`src/rtl/goldschmidt_sequencer_if.sv`:
```
// Handshake and multiplier-operand bundle between the Goldschmidt sequencer and its neighbours.
// Both sides use valid/ready: a transfer happens on a rising clk edge where valid & ready are high.
// A source holds valid and its payload stable until that edge.
interface goldschmidt_sequencer_if;
  logic        in_valid;
  logic        in_ready;
  logic [31:0] N;
  logic [31:0] D;
  logic [31:0] IA;
  logic [31:0] mul_a;
  logic [31:0] mul_b;
  logic [63:0] mul_p;
  logic [31:0] q;
  logic        out_valid;
  logic        out_ready;
  logic        ovf;

  modport slave (
    input  in_valid, N, D, IA, mul_p, out_ready,
    output in_ready, mul_a, mul_b, q, out_valid, ovf
  );

  modport master (
    output in_valid, N, D, IA, mul_p, out_ready,
    input  in_ready, mul_a, mul_b, q, out_valid, ovf
  );
endinterface

```
`src/rtl/goldschmidt_sequencer.sv`:
```
// Goldschmidt divider sequencer: feeds the shared multiplier with Nr*K and Dr*K pairs and
// refines K = 2 - Dr until ITER iterations past the initial IA scaling step are done.
module goldschmidt_sequencer #(
  parameter int ITER    = 2,
  parameter int MUL_LAT = 1
) (
  input  logic                          clk,
  input  logic                          reset,
  goldschmidt_sequencer_if.slave        bus,
  output logic [1:0]                    dbg_state
);

  typedef enum logic [1:0] {IDLE, MUL_N, MUL_D, DONE} state_t;

  localparam int              WW      = (MUL_LAT > 1) ? $clog2(MUL_LAT) : 1;
  localparam logic [WW-1:0]   W_LAST  = WW'(MUL_LAT - 1);
  localparam logic [WW-1:0]   W_ONE   = WW'(1);
  localparam logic [2:0]      IT_LAST = 3'(ITER);

  state_t        state, state_nx;
  logic [31:0]   nr, dr, k, q_r, mul_a_r, mul_b_r;
  logic [2:0]    it;
  logic [WW-1:0] wcnt;
  logic          ovf_r;
  logic          accept, capture;
  logic [31:0]   p_trunc, k_nx;
  logic          p_ovf;
  logic          unused_p;

  // Q4.60 product back to Q2.30; the top two bits would not fit and only raise ovf.
  assign p_trunc  = bus.mul_p[61:30];
  assign p_ovf    = |bus.mul_p[63:62];
  assign k_nx     = 32'h8000_0000 - p_trunc;
  assign unused_p = ^bus.mul_p[29:0];

  always_ff @(posedge clk) begin
    if (reset) state <= IDLE;
    else       state <= state_nx;
  end

  always_comb begin
    state_nx = state;
    accept   = 1'b0;
    capture  = 1'b0;
    case (state)
      IDLE: begin
        if (bus.in_valid) begin
          accept   = 1'b1;
          state_nx = MUL_N;
        end
      end
      MUL_N: begin
        if (wcnt == W_LAST) begin
          capture  = 1'b1;
          state_nx = MUL_D;
        end
      end
      MUL_D: begin
        if (wcnt == W_LAST) begin
          capture  = 1'b1;
          state_nx = (it == IT_LAST) ? DONE : MUL_N;
        end
      end
      DONE: begin
        if (bus.out_ready) state_nx = IDLE;
      end
      default: state_nx = IDLE;
    endcase
  end

  // mul_a/mul_b are loaded one step ahead so they already hold the next pair when the
  // state changes, and simply keep their value in IDLE and DONE.
  always_ff @(posedge clk) begin
    if (reset) begin
      nr      <= '0;
      dr      <= '0;
      k       <= '0;
      it      <= '0;
      wcnt    <= '0;
      ovf_r   <= 1'b0;
      q_r     <= '0;
      mul_a_r <= '0;
      mul_b_r <= '0;
    end else if (accept) begin
      nr      <= bus.N;
      dr      <= bus.D;
      k       <= bus.IA;
      it      <= '0;
      wcnt    <= '0;
      ovf_r   <= 1'b0;
      mul_a_r <= bus.N;
      mul_b_r <= bus.IA;
    end else if (state == MUL_N || state == MUL_D) begin
      if (capture) begin
        wcnt  <= '0;
        ovf_r <= ovf_r | p_ovf;
        if (state == MUL_N) begin
          nr      <= p_trunc;
          mul_a_r <= dr;
        end else begin
          dr <= p_trunc;
          k  <= k_nx;
          if (it == IT_LAST) begin
            q_r <= nr;
          end else begin
            it      <= it + 3'd1;
            mul_a_r <= nr;
            mul_b_r <= k_nx;
          end
        end
      end else begin
        wcnt <= wcnt + W_ONE;
      end
    end
  end

  assign bus.in_ready  = (state == IDLE);
  assign bus.out_valid = (state == DONE);
  assign bus.q         = q_r;
  assign bus.mul_a     = mul_a_r;
  assign bus.mul_b     = mul_b_r;
  assign bus.ovf       = ovf_r;
  assign dbg_state     = state;

endmodule

```
`src/flat_wrapper.sv`:
```
// flat-port wrapper written by rule: the top's interface ports become plain ports
module goldschmidt_sequencer_flat 
#(
  parameter int ITER    = 2,
  parameter int MUL_LAT = 1
)
  (clk, reset, dbg_state, bus_in_valid, bus_N, bus_D, bus_IA, bus_mul_p, bus_out_ready, bus_in_ready, bus_mul_a, bus_mul_b, bus_q, bus_out_valid, bus_ovf);
  goldschmidt_sequencer_if bus_i ();
  input  logic clk;
  input  logic reset;
  output logic [1:0] dbg_state;
  input wire logic [$bits(bus_i.in_valid)-1:0] bus_in_valid;
  input wire logic [$bits(bus_i.N)-1:0] bus_N;
  input wire logic [$bits(bus_i.D)-1:0] bus_D;
  input wire logic [$bits(bus_i.IA)-1:0] bus_IA;
  input wire logic [$bits(bus_i.mul_p)-1:0] bus_mul_p;
  input wire logic [$bits(bus_i.out_ready)-1:0] bus_out_ready;
  output wire logic [$bits(bus_i.in_ready)-1:0] bus_in_ready;
  output wire logic [$bits(bus_i.mul_a)-1:0] bus_mul_a;
  output wire logic [$bits(bus_i.mul_b)-1:0] bus_mul_b;
  output wire logic [$bits(bus_i.q)-1:0] bus_q;
  output wire logic [$bits(bus_i.out_valid)-1:0] bus_out_valid;
  output wire logic [$bits(bus_i.ovf)-1:0] bus_ovf;
  assign bus_i.in_valid = bus_in_valid;
  assign bus_i.N = bus_N;
  assign bus_i.D = bus_D;
  assign bus_i.IA = bus_IA;
  assign bus_i.mul_p = bus_mul_p;
  assign bus_i.out_ready = bus_out_ready;
  assign bus_in_ready = bus_i.in_ready;
  assign bus_mul_a = bus_i.mul_a;
  assign bus_mul_b = bus_i.mul_b;
  assign bus_q = bus_i.q;
  assign bus_out_valid = bus_i.out_valid;
  assign bus_ovf = bus_i.ovf;
  goldschmidt_sequencer #(.ITER(ITER), .MUL_LAT(MUL_LAT)) u_core (.clk(clk), .reset(reset), .bus(bus_i), .dbg_state(dbg_state));
endmodule
```
`config.mk`:
```
export PLATFORM = ihp-sg13g2
export DESIGN_NAME = goldschmidt_sequencer_flat
export DESIGN_NICKNAME = d
export VERILOG_FILES = /design/src/rtl/goldschmidt_sequencer_if.sv /design/src/rtl/goldschmidt_sequencer.sv /design/src/flat_wrapper.sv
export SDC_FILE = /design/constraint.sdc
export NUM_CORES = 1
export LEC_CHECK = 0
export ABC_CLOCK_PERIOD_IN_PS = 1140
export BUFFER_PORTS_ARGS = -buffer_cell sg13g2_buf_2
export CAP_MARGIN = 20
export CORE_AREA = 25 25 214 217
export DETAILED_ROUTE_END_ITERATION = 8
export DIE_AREA = 0 0 239 242
export PLACE_DENSITY = 0.76
export SLEW_MARGIN = 5
export SYNTH_ARGS = -nofsm -noshare
export SYNTH_HDL_FRONTEND = slang
export SYNTH_SLANG_ARGS = --single-unit
```
`constraint.sdc`:
```
create_clock -name clk -period 1.14 [get_ports clk]
set_clock_uncertainty 0.05 [all_clocks]
set_input_delay 0.057 -clock clk [delete_from_list [all_inputs] [get_ports clk]]
set_output_delay 0.057 -clock clk [all_outputs]
set_load 0.03 [all_outputs]
```
==> results.md, run 1 <==
- The worst-case IR drop observed on VDD is 15.9 mV.
- The cell with the largest stage delay on the worst path is dfrbpq_2.
- The last weighted congestion value of the routability-driven placer is 0.544.
- The startpoint of the worst register-to-register path is u_core.dbg_state[0]$_SDFFE_PP0P_.
- The final critical delay including setup and external delays is 1270 ps.
- The clock-pin slew of the registers on the worst-case setup and hold paths is 30 ps.
- The via count of the first global-routing pass is 11.0k.
- Sequential elements use 47.3% of the synthesized area.
- The vias after detailed routing is 11.2k.
- The post-route netlist has 28.8% of its cells at a drive strength greater than 1.
- The critical path goes through nor2_2 -> and2_2 -> a221oi_1 -> buf_2 -> buf_8 -> buf_16 -> buf_16 -> or3_1 -> a21oi_2.
- The run finished, with violations left.
- The worst setup path is captured at a flop.
- The data required time of the worst path is 1330 ps.
- The final max-slew violation count came to 0.
- The worst hold margin is 22.7 ps.
- The effective utilization at floorplan is 48.6%.
- The HPWL after detailed placement is 40800 um.
- The flow inserted 0 tap cells.
- For hold timing, the worst endpoint is u_core.dr[15]$_SDFFE_PP0P_.
- The origin of the worst setup path is u_core.dbg_state[0]$_SDFFE_PP0P_.
- After floorplanning, the core was sized to cover 35600 um2.
- The CTS buffer count is 49.
- The net count of the finished layout is 2017.
- The pre-antenna-repair detailed-routing pass consisted of 5 iterations.
- The full die area is 57800 um2.
- The number of design-rule violations left by the first detailed-router iteration is 1079.
- Setup violations remaining at the end of the flow were counted as 102.
- The post-layout worst setup margin is -125 ps.
- The hold path startpoint is bus_mul_p[45].
- The clock root buffer master is buf_8.
- The final layout contains routed wiring with a total length of 57600 um.
- The transition time at the pin with the least slew margin is 252 ps.
- Dividing the detail-routed wire length by the instance count gives 31.0 um.
- The cell area that synthesis handed to floorplanning was 17300 um2.
- The total power density per cell area is 638 nW/um2.
- The final hold violation count is 0.
- The mean cell area of the mapped netlist is 15.7 um2.
- The first global-routing pass estimated 81200 um of wire.
- The critical path class is flop to flop.
- The total routing resource utilization after global routing is 12.3%.
- The final reports fail on max-fanout violations, negative setup slack.
- The number of vias per cell is 6.03.
- The logic depth of the worst path, buffers included is 9.
- The floorplan step set the die width to 239 um.
- For this run, design rule violations remaining after detail routing come to 0.
- The endpoint identified for the worst register-to-register timing path is u_core.bus.mul_a[6]$_SDFFE_PP0P_.
- The worst hold path cell count is 5.
- The highest attainable clock frequency is 790 MHz.
- For this run, the leading register cell type out of synthesis is dfrbpq_1.
- The later pin in the worst-skew pair is clocked with a latency of 370 ps.
- The path class of the tightest hold or removal check is input pin to flop.
- Compared with the post-synthesis result, the final layout area differs by 58.9%.
- Cells fill 77.3% of the core in the end.
- The max-fanout violation count is 1.
- In this run the static leakage power is 789 nW.
- In this run the core area contains 50 standard-cell rows.
- The power consumption is 0.0175 W.
- The buffering stage count on the worst path with inverters included is 4.
- The clock passes through at most 3 buffers.
- The max capacitance violation total is 0.
- The normalized max-slew margin is 89.9%.
- Synthesis handed over a netlist of 1103 instances.
- The number of different library cells used by synthesis comes to 35.
- For this run, the number of Yosys warnings is 1.
- The total overflow reported by the global router is 0.
- Entering global routing, the biggest net connects 17 pins.
- The number of antenna violations at the first check in global routing is 0.
- The count of antenna-violating nets left after detailed routing is 0.
- The setup slack of the worst register-to-register path is -130 ps.
- On the worst path, the slowest cell contributes a delay of 210 ps.
- The count of buffers added on input and output ports is 234.
- The CTS tree is built.
- Of all nets on the critical path, the largest fanout is 8.
- Setup repair after global routing could not meet its margin everywhere.
- The number of cells on the worst reg-to-reg path is 9.
- The number of diodes is 0.
- The die is 242 um tall.
- The dominant delay contributor by cell family on the critical path is simple AND/OR/NAND/NOR gates.
- STA puts the critical path data arrival time at 1460 ps.
- The fraction of the cycle the final worst path needs is 111%.
- The count of clock tree sinks is 167.
- The H-tree was split into 5 levels.
- The most numerous cell type found on the critical path is buf_16.
- The number of storage elements in the synthesis netlist is 167.
- The worst setup path is launched from a flop.
- For this design the top-level I/O count stands at 265.
## flip-flops by register name, summed over array words and instances (netlist names)
| signal | cells |
|---|---|
| u_core.bus.mul_a | 32 |
| u_core.nr | 32 |
| u_core.dr | 32 |
| u_core.bus.ovf | 1 |
| u_core.bus.q | 32 |
| u_core.it | 3 |
| u_core.bus.mul_b | 32 |
| u_core.wcnt | 1 |
| u_core.dbg_state | 2 |
## layer usage
metal | global-route usage, % | vias to the layer above | wire length (um)
Metal2 | 29.6 | 5179 | 27300
Metal3 | 19.8 | 664 | 25600
Metal4 | 0.910 | 14 | 4630
Metal1 | - | 5347 | -
Metal5 | 0 | - | 57
## layout by cell type (no fill, tap or decap), types with 18 or more instances in the layout
| cell | synthesis | routed |
|---|---|---|
| buf_8 | 6 | 90 |
| a21oi_1 | 100 | 66 |
| o21ai_1 | 51 | 51 |
| nor3_1 | 77 | 65 |
| nand2_2 | 1 | 37 |
| nor2_2 | 2 | 21 |
| dfrbpq_1 | 167 | 164 |
| nand2_1 | 133 | 97 |
| buf_1 | 61 | 173 |
| and2_1 | 45 | 43 |
| nor2_1 | 109 | 90 |
| buf_4 | 15 | 18 |
| tiehi | 1 | 167 |
| buf_16 | 1 | 36 |
| a21oi_2 | 0 | 34 |
| dlygate4sd3_1 | 0 | 117 |
| mux2_1 | 22 | 22 |
| a221oi_1 | 80 | 80 |
| inv_1 | 32 | 38 |
| or3_1 | 35 | 35 |
| nor2b_1 | 37 | 31 |
| buf_2 | 35 | 267 |
## worst max path at each step
stage / slack [ps] / endpoint
6_report: -130 / u_core.bus.mul_a[6]$_SDFFE_PP0P_
5_1_grt: -150 / u_core.dr[0]$_SDFFE_PP0P_
4_1_cts: -100 / u_core.bus.mul_a[23]$_SDFFE_PP0P_
3_5_place_dp: -260 / u_core.bus.mul_a[27]$_SDFFE_PP0P_
3_3_place_gp: -150 / u_core.bus.mul_b[15]$_SDFFE_PP0P_
2_1_floorplan: -120 / u_core.bus.mul_a[0]$_SDFFE_PP0P_
## logic make-up (layout without fill, tap and decap cells)
kind of cell           after synthesis  after routing  share of synthesized area [%]
AND/OR/NAND/NOR                    487            487                           24.6
buffers and inverters              151            741                           7.81
AO/OA/AOI/OAI                      260            260                           16.6
flip-flops                         167            167                           47.3
XOR/XNOR                            15             15                           1.26
other                                1            167                         0.0420
multiplexers                        22             22                           2.31
## Yosys cell counts, drive strengths merged (6+ instances only)
master,number,area (um2)
nor4,9,174
o21ai,51,463
buf,118,1160
nor2,111,813
nor3,77,699
xnor2,10,145
inv,33,185
dfrbpq,167,8180
or3,35,445
nand2b,6,54.4
nand3,16,145
nor2b,37,336
mux2,22,399
a22oi,13,141
a21o,16,203
a221oi,80,1160
nand2,134,976
and2,45,408
a21oi,100,907
## final cells by class
type,instances,area (um2)
clock inverters,7,38.1
multi-input cells,784,8260
flip-flops and latches,167,8190
clock buffers,50,1510
tie cells,167,1210
repair buffers,651,8090
inverters,33,187
fillers,1335,8080
## what timing repair did
| action | in CTS | in global routing |
|---|---|---|
| resized for setup | 93 | 130 |
| hold endpoints to repair | 130 | 0 |
| setup endpoints to repair | 143 | 164 |
| hold buffers | 117 | 0 |
| pin swaps | 36 | 66 |
| setup buffers | 12 | 17 |
## report_power, final
part	switching, W	internal, W	total (W)
Sequential	0.000196	0.00840	0.00860
Clock	0.00205	0.00419	0.00624
Combinational	0.00133	0.00135	0.00268
Total	0.00358	0.0139	0.0175
## metrics by stage
step / std cells / worst slack, ps / instance area (um2) / setup TNS, ps
3_3_place_gp: 1655 / -148 / 22200 / -5920
2_1_floorplan: 1269 / -116 / 18600 / -5750
5_1_grt: 1859 / -154 / 27500 / -8950
4_1_cts: 1844 / -96.0 / 26500 / -2000
3_5_place_dp: 1659 / -258 / 22300 / -14940
6_report: 1859 / -125 / 27500 / -3820
## worst reg2reg max path, stage delays in order (launching register included)
cell,delay [ps]
dfrbpq_2,210
nor2_2,70
and2_2,130
a221oi_1,80
buf_2,120
buf_8,90
buf_16,80
buf_16,70
or3_1,170
a21oi_2,80
Power figures use the tool's default switching activity.
==> inputs of run 2 (changes only) <==
--- a/config.mk
+++ b/config.mk
@@ -5,12 +5,13 @@
 export SDC_FILE = /design/constraint.sdc
 export NUM_CORES = 1
 export LEC_CHECK = 0
+export ABC_AREA = 1
 export ABC_CLOCK_PERIOD_IN_PS = 1140
 export BUFFER_PORTS_ARGS = -buffer_cell sg13g2_buf_2
 export CAP_MARGIN = 20
-export CORE_AREA = 25 25 214 217
+export CORE_AREA = 25 25 205 208
 export DETAILED_ROUTE_END_ITERATION = 8
-export DIE_AREA = 0 0 239 242
+export DIE_AREA = 0 0 230 233
 export PLACE_DENSITY = 0.76
 export SLEW_MARGIN = 5
 export SYNTH_ARGS = -nofsm -noshare
==> results.md, run 2 <==
- Yosys instantiated no cell more often than a21oi_1.
- For this run, the number of Yosys warnings is 1.
- The top cell types in the final layout, fill and taps aside, are 261 x buf_2, 240 x a21oi_1, 167 x tiehi.
- Per report_power, the combinational group accounts for 26.9% of the total.
- The worst hold margin is 48.3 ps.
- At the pin with the least slew margin, the transition time is 264 ps.
- The area taken by multi-input logic gates is 6310 um2.
- After synthesis the netlist holds a flip-flop and latch count of 167.
- The core footprint is 32600 um2.
- The part of the power in registers is 43.9%.
- The first global-routing pass estimated 77400 um of wire.
- The flow inserted 0 tap cells.
- Setup repair after global routing could not meet its margin everywhere.
- The post-layout worst setup margin is -604 ps.
- The buffering stage count on the worst path with inverters included is 3.
- The count of filler cells inserted in the layout is 1068.
- The max capacitance violation total is 0.
- Sequential cells were found to cover 53.4% of the synthesized design area.
- Each instance of the synthesized netlist takes up on average 15.1 um2.
- The depth of the CTS H-tree is 5.
- The largest net degree at the start of global routing is 17.
- The fraction of the cycle the final worst path needs is 153%.
- Including well taps, the total number of placed cells is 1554.
- The detailed router put a total of 29900 um of wire on Metal2.
- The post-synthesis mux area share is 0.237%.
- In this run, the clock network consumes 29.2% of the power.
- The routed design uses 23700 um of Metal3 wire.
- In this run the power spent charging and discharging nets is 0.00544 W.
- The critical path class is input pin to flop.
- For this run, the top clock speed supported by timing is 574 MHz.
- The analysis attributes to cell leakage a power of 672 nW.
- The final reports fail on max-fanout violations, negative setup slack.
- The number of design-rule violations left by the first detailed-router iteration is 920.
- The number of instances in the synthesized netlist is 1012.
- The total power density per cell area is 798 nW/um2.
- From left edge to right edge, the die measures 230 um.
- The flow ran to the end, but the final reports show violations.
- Setup violations remaining at the end of the flow were counted as 164.
- In this design, the stage delay of the slowest critical-path cell is 200 ps.
- The most used flip-flop cell after synthesis is dfrbpq_1.
- The number of design rule violations left after detail routing is 0.
- The largest area contributor in the synthesized netlist is dfrbpq_1.
- The number of antenna violations at the first check in global routing is 0.
- The clock root buffer master is buf_8.
- The number of antenna diodes in the final layout is 0.
- STA classifies the critical path endpoint as a flop.
- Wire segments on Metal4 add up to 6050 um in the final route.
- In this run the tool buffered the top-level ports with 234 buffer cells.
- In the final design database the tool counted 1951 nets.
- The normalized max-slew margin is 89.5%.
- The most common cell after layout, fill and taps aside is buf_2.
- The maximum fanout count along the critical path is 5.
- Synthesis instantiated 27 different standard cells from the library.
- The last weighted congestion value of the routability-driven placer is 0.570.
- Detailed placement finished with a half-perimeter wire length of 35300 um.
- The CTS tree is built.
- The cell internal power dissipation is 0.0161 W.
- The die covers 53600 um2.
- The data required time of the worst path is 1340 ps.
- Summing the areas of all and, or, nand and nor instances in the mapped netlist gives 9.42% of the synthesized area.
- The number of vias per cell is 6.19.
- After detailed placement, the total cell area comes to 20700 um2.
- The startpoint type of the worst setup path is an input pin.
- The average routed wire per standard cell is 33.3 um.
- The final max-slew violation count is 0.
- The register area is 8180 um2.
- The pre-antenna-repair detailed-routing pass consisted of 5 iterations.
- The routed layout has 11.1k vias.
- The CTS buffer count is 49.
- For this configuration, the core starts out at a cell density of 47.1%.
- The switching share of power is 25.3%.
- After synthesis, the largest family of logic cells by area is compound AO/OA/AOI/OAI gates.
- The via count of the first global-routing pass is 10.3k.
- The later pin in the worst-skew pair is clocked with a latency of 370 ps.
- From synthesis to final layout, the design area changed by 75.6%.
- By count the netlist is led by 278 x a21oi_1, 167 x dfrbpq_1, 158 x o21ai_1, 111 x inv_1, 74 x buf_1.
- Counting along the longest clock path gives a buffer depth of 3.
- Among all stages on the critical path, the largest delay is contributed by nand4_1.
- The number of placement rows is 48.
- The post-placement worst setup slack is -964 ps.
- After synthesis, the cell types taking the most area are dfrbpq_1 53%, a21oi_1 16%, o21ai_1 9.4%.
- The max-fanout violation count is 1.
- In this run the most critical hold path is launched from bus_mul_p[43].
- Summed over all layers, the global routing overflow is 0.
- The origin of the worst setup path is bus_mul_p[31].
- The final hold violation count is 0.
- The data arrival time of the critical path is 1940 ps.
- Pin placement for this block handled 265 I/O pins.
- The count of clock tree sinks is 167.
- The cell type with the highest occurrence count on the critical path is nand4_1.
- The worst min-delay path class is input pin to flop.
- The critical path goes through buf_16 -> nor2_2 -> nand4_1 -> nor3_2 -> nand4_1 -> nor3_2 -> nand4_1 -> nor3_2 -> nand4_1 -> buf_4 -> nor3_2 -> nand4_1 -> buf_1 -> nand3_1 -> a21oi_1.
- The compound-cell area share of the yosys netlist is 28.6%.
- The post-layout instance count excluding filler cells is 1792.
- The startpoint of the worst register-to-register path is u_core.dbg_state[1]$_SDFFE_PP0P_.
- The final critical delay including setup and external delays is 1740 ps.
- The share of cells above drive strength 1 is 30.0%.
- With fillers left out, the area of the finished cells amounts to 26900 um2.
- The synthesized area is 15300 um2.
- For this run, the total global-route usage over all layers was measured as 12.8%.
- The dominant delay contributor by cell family on the critical path is simple AND/OR/NAND/NOR gates.
- VDD sags by at most 22.0 mV.
- The die span in y is 233 um.
- Summing the areas of all xor and xnor instances in the mapped netlist gives 0.379% of the synthesized area.
- The clock-pin slew of the registers on the worst-case setup and hold paths is 30 ps.
- The area fraction of the dominant cell type after synthesis is 53.4%.
- In this run the remaining antenna-violating nets after routing total 0.
- The routed wire length is 59700 um.
run 2: changes by cell type in the layout (fill, tap and decap cells not counted), sizes merged, moves of 45 or more:
| cell | delta |
|---|---|
| and2 | -45 |
| a221oi | -79 |
| o21ai | +107 |
| nor3 | -67 |
| nand2 | -73 |
| inv | +79 |
| a21oi | +179 |
| nor2 | -67 |
run 2: power groups by stage:
stage                     sequential, W  clock [W]  combinational, W
after floorplan                 0.00971          0           0.00178
after global placement          0.00941          0           0.00372
after detailed placement        0.00943          0           0.00380
after CTS                       0.00937    0.00620           0.00453
after global routing            0.00949    0.00654           0.00606
final                           0.00944    0.00628           0.00578
run 2: worst register-to-register path, delay by kind of cell (launching register included):
kind	cells	stage delay [ps]
AOI/OAI and AO/OA	3	310
and+or+nand+nor	3	240
buffers and inverters	5	440
DFF	1	200
run 2: metal layers:
metal	vias up	part of all wire (%)	track usage (%)
Metal5	-	0.14	0
Metal4	16	10	1.56
Metal3	780	40	18.8
Metal2	5260	50	32.4
Metal1	5030	-	-
run 2: timing repair:
item	CTS	global route
setup endpoints to repair	123	166
setup buffers	26	34
resized for setup	108	161
hold buffers	130	0
pin swaps	38	64
hold endpoints to repair	131	0
run 2: final cells by class:
type,count,area share [%]
clock buffers,49,5.59
inverters,112,2.53
flip-flops and latches,167,30.4
repair buffers,636,33.4
clock inverters,7,0.142
tie cells,167,4.50
multi-input cells,654,23.4
run 2: cells by family after synthesis:
kind of cell,count (synthesis)
other,1
AND/OR/NAND/NOR,173
XOR/XNOR,4
AO/OA/AOI/OAI,475
buffers and inverters,190
flip-flops,167
multiplexers,2
run 2: path summary, 6_finish.rpt:
check,cells after the start,slack [ps],endpoint
worst min register to register,2,230,u_core.bus.q[2]$_SDFFE_PP0P_
worst min-delay path,6,50,u_core.dr[13]$_SDFFE_PP0P_
worst max register to register,11,-220,u_core.bus.mul_a[11]$_SDFFE_PP0P_
worst max-delay path,15,-600,u_core.bus.mul_b[28]$_SDFFE_PP0P_
run 2: through the flow:
stage / total power (W) / utilization [%] / TNS, ps
2_1_floorplan: 0.0115 / - / -14260
3_3_place_gp: 0.0131 / 63.4 / -16180
4_1_cts: 0.0201 / 78.2 / -8560
5_1_grt: 0.0221 / 82.6 / -34140
3_5_place_dp: 0.0132 / 63.4 / -18390
6_report: 0.0215 / 82.6 / -24720
==> inputs of run 3 (changes only) <==
--- a/config.mk
+++ b/config.mk
@@ -9,10 +9,11 @@
 export ABC_CLOCK_PERIOD_IN_PS = 1140
 export BUFFER_PORTS_ARGS = -buffer_cell sg13g2_buf_2
 export CAP_MARGIN = 20
-export CORE_AREA = 25 25 205 208
+export CORE_AREA = 25 25 162 266
 export DETAILED_ROUTE_END_ITERATION = 8
-export DIE_AREA = 0 0 230 233
-export PLACE_DENSITY = 0.76
+export DIE_AREA = 0 0 187 291
+export GPL_TIMING_DRIVEN = 0
+export PLACE_DENSITY = 0.75
 export SLEW_MARGIN = 5
 export SYNTH_ARGS = -nofsm -noshare
 export SYNTH_HDL_FRONTEND = slang
==> results.md, run 3 (synthesized netlist as in run 2, its figures left out) <==
- The flow ran to the end, but the final reports show violations.
- The final reports fail on max-fanout violations, negative setup slack.
- Static timing analysis puts the maximum clock frequency at 452 MHz.
- The core region is 32500 um2.
- The number of placement rows is 63.
- The largest net degree at the start of global routing is 17.
- The finished layout holds 1808 standard cells, fillers aside.
- The library cells used most frequently in the layout, excluding fill and tap cells, are 258 x buf_2, 189 x a21oi_1, 167 x tiehi.
- The first global-routing pass estimated 90700 um of wire.
- The startpoint type of the worst setup path is an input pin.
- The area after detailed placement is 19600 um2.
- The setup slack of the worst register-to-register path is -520 ps.
- The startpoint of the worst register-to-register path is u_core.dbg_state[1]$_SDFFE_PP0P_.
- The effective utilization at floorplan is 47.2%.
- Fill cells in the final layout number 790.
- Routability-driven placement finished with a final weighted congestion of 0.543.
- After layout, the minimum clock period comes to 2210 ps.
- Once routing completed, OpenROAD measured the worst setup slack at -1070 ps.
- Adding up every negative setup slack in the final design gives -61780 ps.
- The max-fanout violation count is 1.
- The number of diodes is 0.
- The most common cell after layout, fill and taps aside is buf_2.
- The leakage power total is 636 nW.
- Data arrives at the worst endpoint at 2400 ps.
- The maximum ir drop on the vdd rail is 22.5 mV.
- The count of input and output buffers is 233.
- The number of cells on the worst reg-to-reg path is 11.
- Setup repair after global routing could not meet its margin everywhere.
- The vias after detailed routing is 12.8k.
- For this floorplan the total number of well-tap instances is 0.
- The detailed router finished its first iteration with 1813 violations.
- The worst min-delay path class is input pin to flop.
- TritonCTS built the clock tree.
- Pin placement for this block handled 265 I/O pins.
- The setup path with the least slack is of type input pin to flop.
- The clock root buffer master is buf_8.
- The share of cells above drive strength 1 is 34.8%.
- The detailed-routing iteration count for the pre-antenna-repair pass is 5.
- The floorplan step defined a die boundary enclosing 54400 um2.
- The number of design rule violations left after detail routing is 0.
- The sum of Metal4 wire segment lengths after detailed routing is 17900 um.
- Max-cap violations in this run came to 0.
- In this run the critical register-to-register path is captured at u_core.bus.mul_a[6]$_SDFFE_PP0P_.
- The final max-slew violation count was 0.
- The total overflow reported by the global router is 0.
- The final hold violation count is 0.
- The depth of the CTS H-tree is 5.
- The final standard cell utilization of the core is 88.6%.
- The die span in y is 291 um.
- Setup violations remaining at the end of the flow were counted as 168.
- The sum of Metal3 wire segment lengths after detailed routing is 27700 um.
- The half-perimeter wire length of the detailed placement result is 40500 um.
- The routed wire length is 79600 um.
- The die is 187 um wide.
- The CTS buffer count is 49.
- The count of clock tree sinks is 167.
- The number of instances in the placed design is 1488.
- Dividing total power by cell area gives a power density of 805 nW/um2.
- Headroom to the max-slew limit came out at 81.5%.
- The worst path uses 194% of the clock period.
- The end point of the most critical hold path is u_core.bus.mul_a[11]$_SDFFE_PP0P_.
- Dividing the detail-routed wire length by the instance count gives 44.0 um.
- After detailed routing, the number of vias per cell comes to 7.11.
- In this run the most critical hold path is launched from reset.
- The count of antenna-violating nets left after detailed routing is 0.
- Compared with the post-synthesis result, the final layout area differs by 87.5%.
- In this run the worst path has a maximum fanout of 5.
- The Metal2 layer wirelength in the final routing is 33600 um.
- The final design instance area without fill is 28700 um2.
- The via count of the first global-routing pass is 11.1k.
- Along the worst hold path, the cell count comes to 5.
- The total routing resource utilization after global routing is 15.6%.
- STA classifies the critical path endpoint as a flop.
- The number of antenna violations at the first check in global routing was 0.
- The net count of the finished layout is 1967.
- For the worst setup path, the data required time is 1320 ps.
- The later-pin clock latency in the skew report is 390 ps.
- Clock-pin slew was measured on the worst setup and hold paths at 30 ps.
- The transition time at the pin with the least slew margin is 463 ps.
- The clock passes through at most 3 buffers.
## run 3: cell types whose count changed in the layout (fill, tap and decap cells not counted), moves of 4 or more
cell / delta
a21oi_1: -51
a21oi_2: +51
buf_16: +36
buf_1: -25
dlygate4sd3_1: +13
buf_8: -11
nor2_1: -11
nor2_2: +11
buf_4: +5
nand2_1: +4
nand2_2: -4
nor2b_1: -4
nor2b_2: +4
## run 3: power breakdown
part | internal (W) | total, W | switching, W
clock network | 0.00419 | 0.00640 | 0.00221
logic | 0.00358 | 0.00726 | 0.00368
registers | 0.00902 | 0.00950 | 0.000478
## run 3: area by class of cell
| class | instances | area (um2) | area share (%) |
|---|---|---|---|
| Timing Repair Buffer | 583 | 8880 | 30.9 |
| Sequential cell | 167 | 8180 | 28.5 |
| Multi-Input combinational cell | 654 | 6630 | 23.1 |
| Buffer | 69 | 1580 | 5.49 |
| Clock buffer | 49 | 1500 | 5.23 |
| Tie cell | 167 | 1210 | 4.22 |
| Inverter | 112 | 719 | 2.50 |
| Clock inverter | 7 | 38.1 | 0.133 |
## run 3: per-stage QoR
stage / total power (W) / setup WS (ps) / hold slack [ps]
after global routing: 0.0236 / -1030 / 85.0
after global placement: 0.0127 / -1510 / 181
after detailed placement: 0.0130 / -1520 / 187
after floorplan: 0.0115 / -806 / 145
after CTS: 0.0212 / -676 / -11.9
final: 0.0232 / -1070 / 115
## run 3: how the worst max path moves through the flow
stage | to | cells after the start | slack, ps | from
after global placement | u_core.bus.mul_b[31]$_SDFFE_PP0P_ | 15 | -1510 | bus_mul_p[31]
after global routing | u_core.bus.mul_b[29]$_SDFFE_PP0P_ | 18 | -1030 | bus_mul_p[31]
after CTS | u_core.bus.mul_b[31]$_SDFFE_PP0P_ | 17 | -680 | bus_mul_p[30]
after floorplan | u_core.bus.mul_b[26]$_SDFFE_PP0P_ | 15 | -810 | bus_mul_p[31]
after detailed placement | u_core.bus.mul_b[31]$_SDFFE_PP0P_ | 15 | -1520 | bus_mul_p[31]
final | u_core.bus.mul_b[26]$_SDFFE_PP0P_ | 18 | -1070 | bus_mul_p[33]
## run 3: worst max-delay path, cell delays in order
cell and delay [ps]:
buf_2 70, inv_2 50, nand4_1 230, nor3_2 150, nand4_1 130, buf_2 120
nor3_2 160, nand4_1 220, nor3_2 150, nand4_1 170, buf_4 140, nor2_2 90
nand2_2 90, nor2_2 180, nand2_2 130, nand2_2 70, nand2_2 60, a21oi_2 120
## run 3: layer usage
| metal | vias to the layer above | part of all wire, % | track usage, % |
|---|---|---|---|
| Metal5 | - | 0.42 | 0 |
| Metal4 | 87 | 23 | 6.01 |
| Metal3 | 1656 | 35 | 19.6 |
| Metal1 | 5059 | - | - |
| Metal2 | 6044 | 42 | 39.3 |
## run 3: timing repair
| action | in CTS | in global routing |
|---|---|---|
| setup buffers | 110 | 64 |
| pin swaps | 69 | 114 |
| hold buffers | 143 | 0 |
| gates resized for setup | 318 | 242 |
| hold endpoints to repair | 130 | 0 |
| setup endpoints to repair | 166 | 170 |
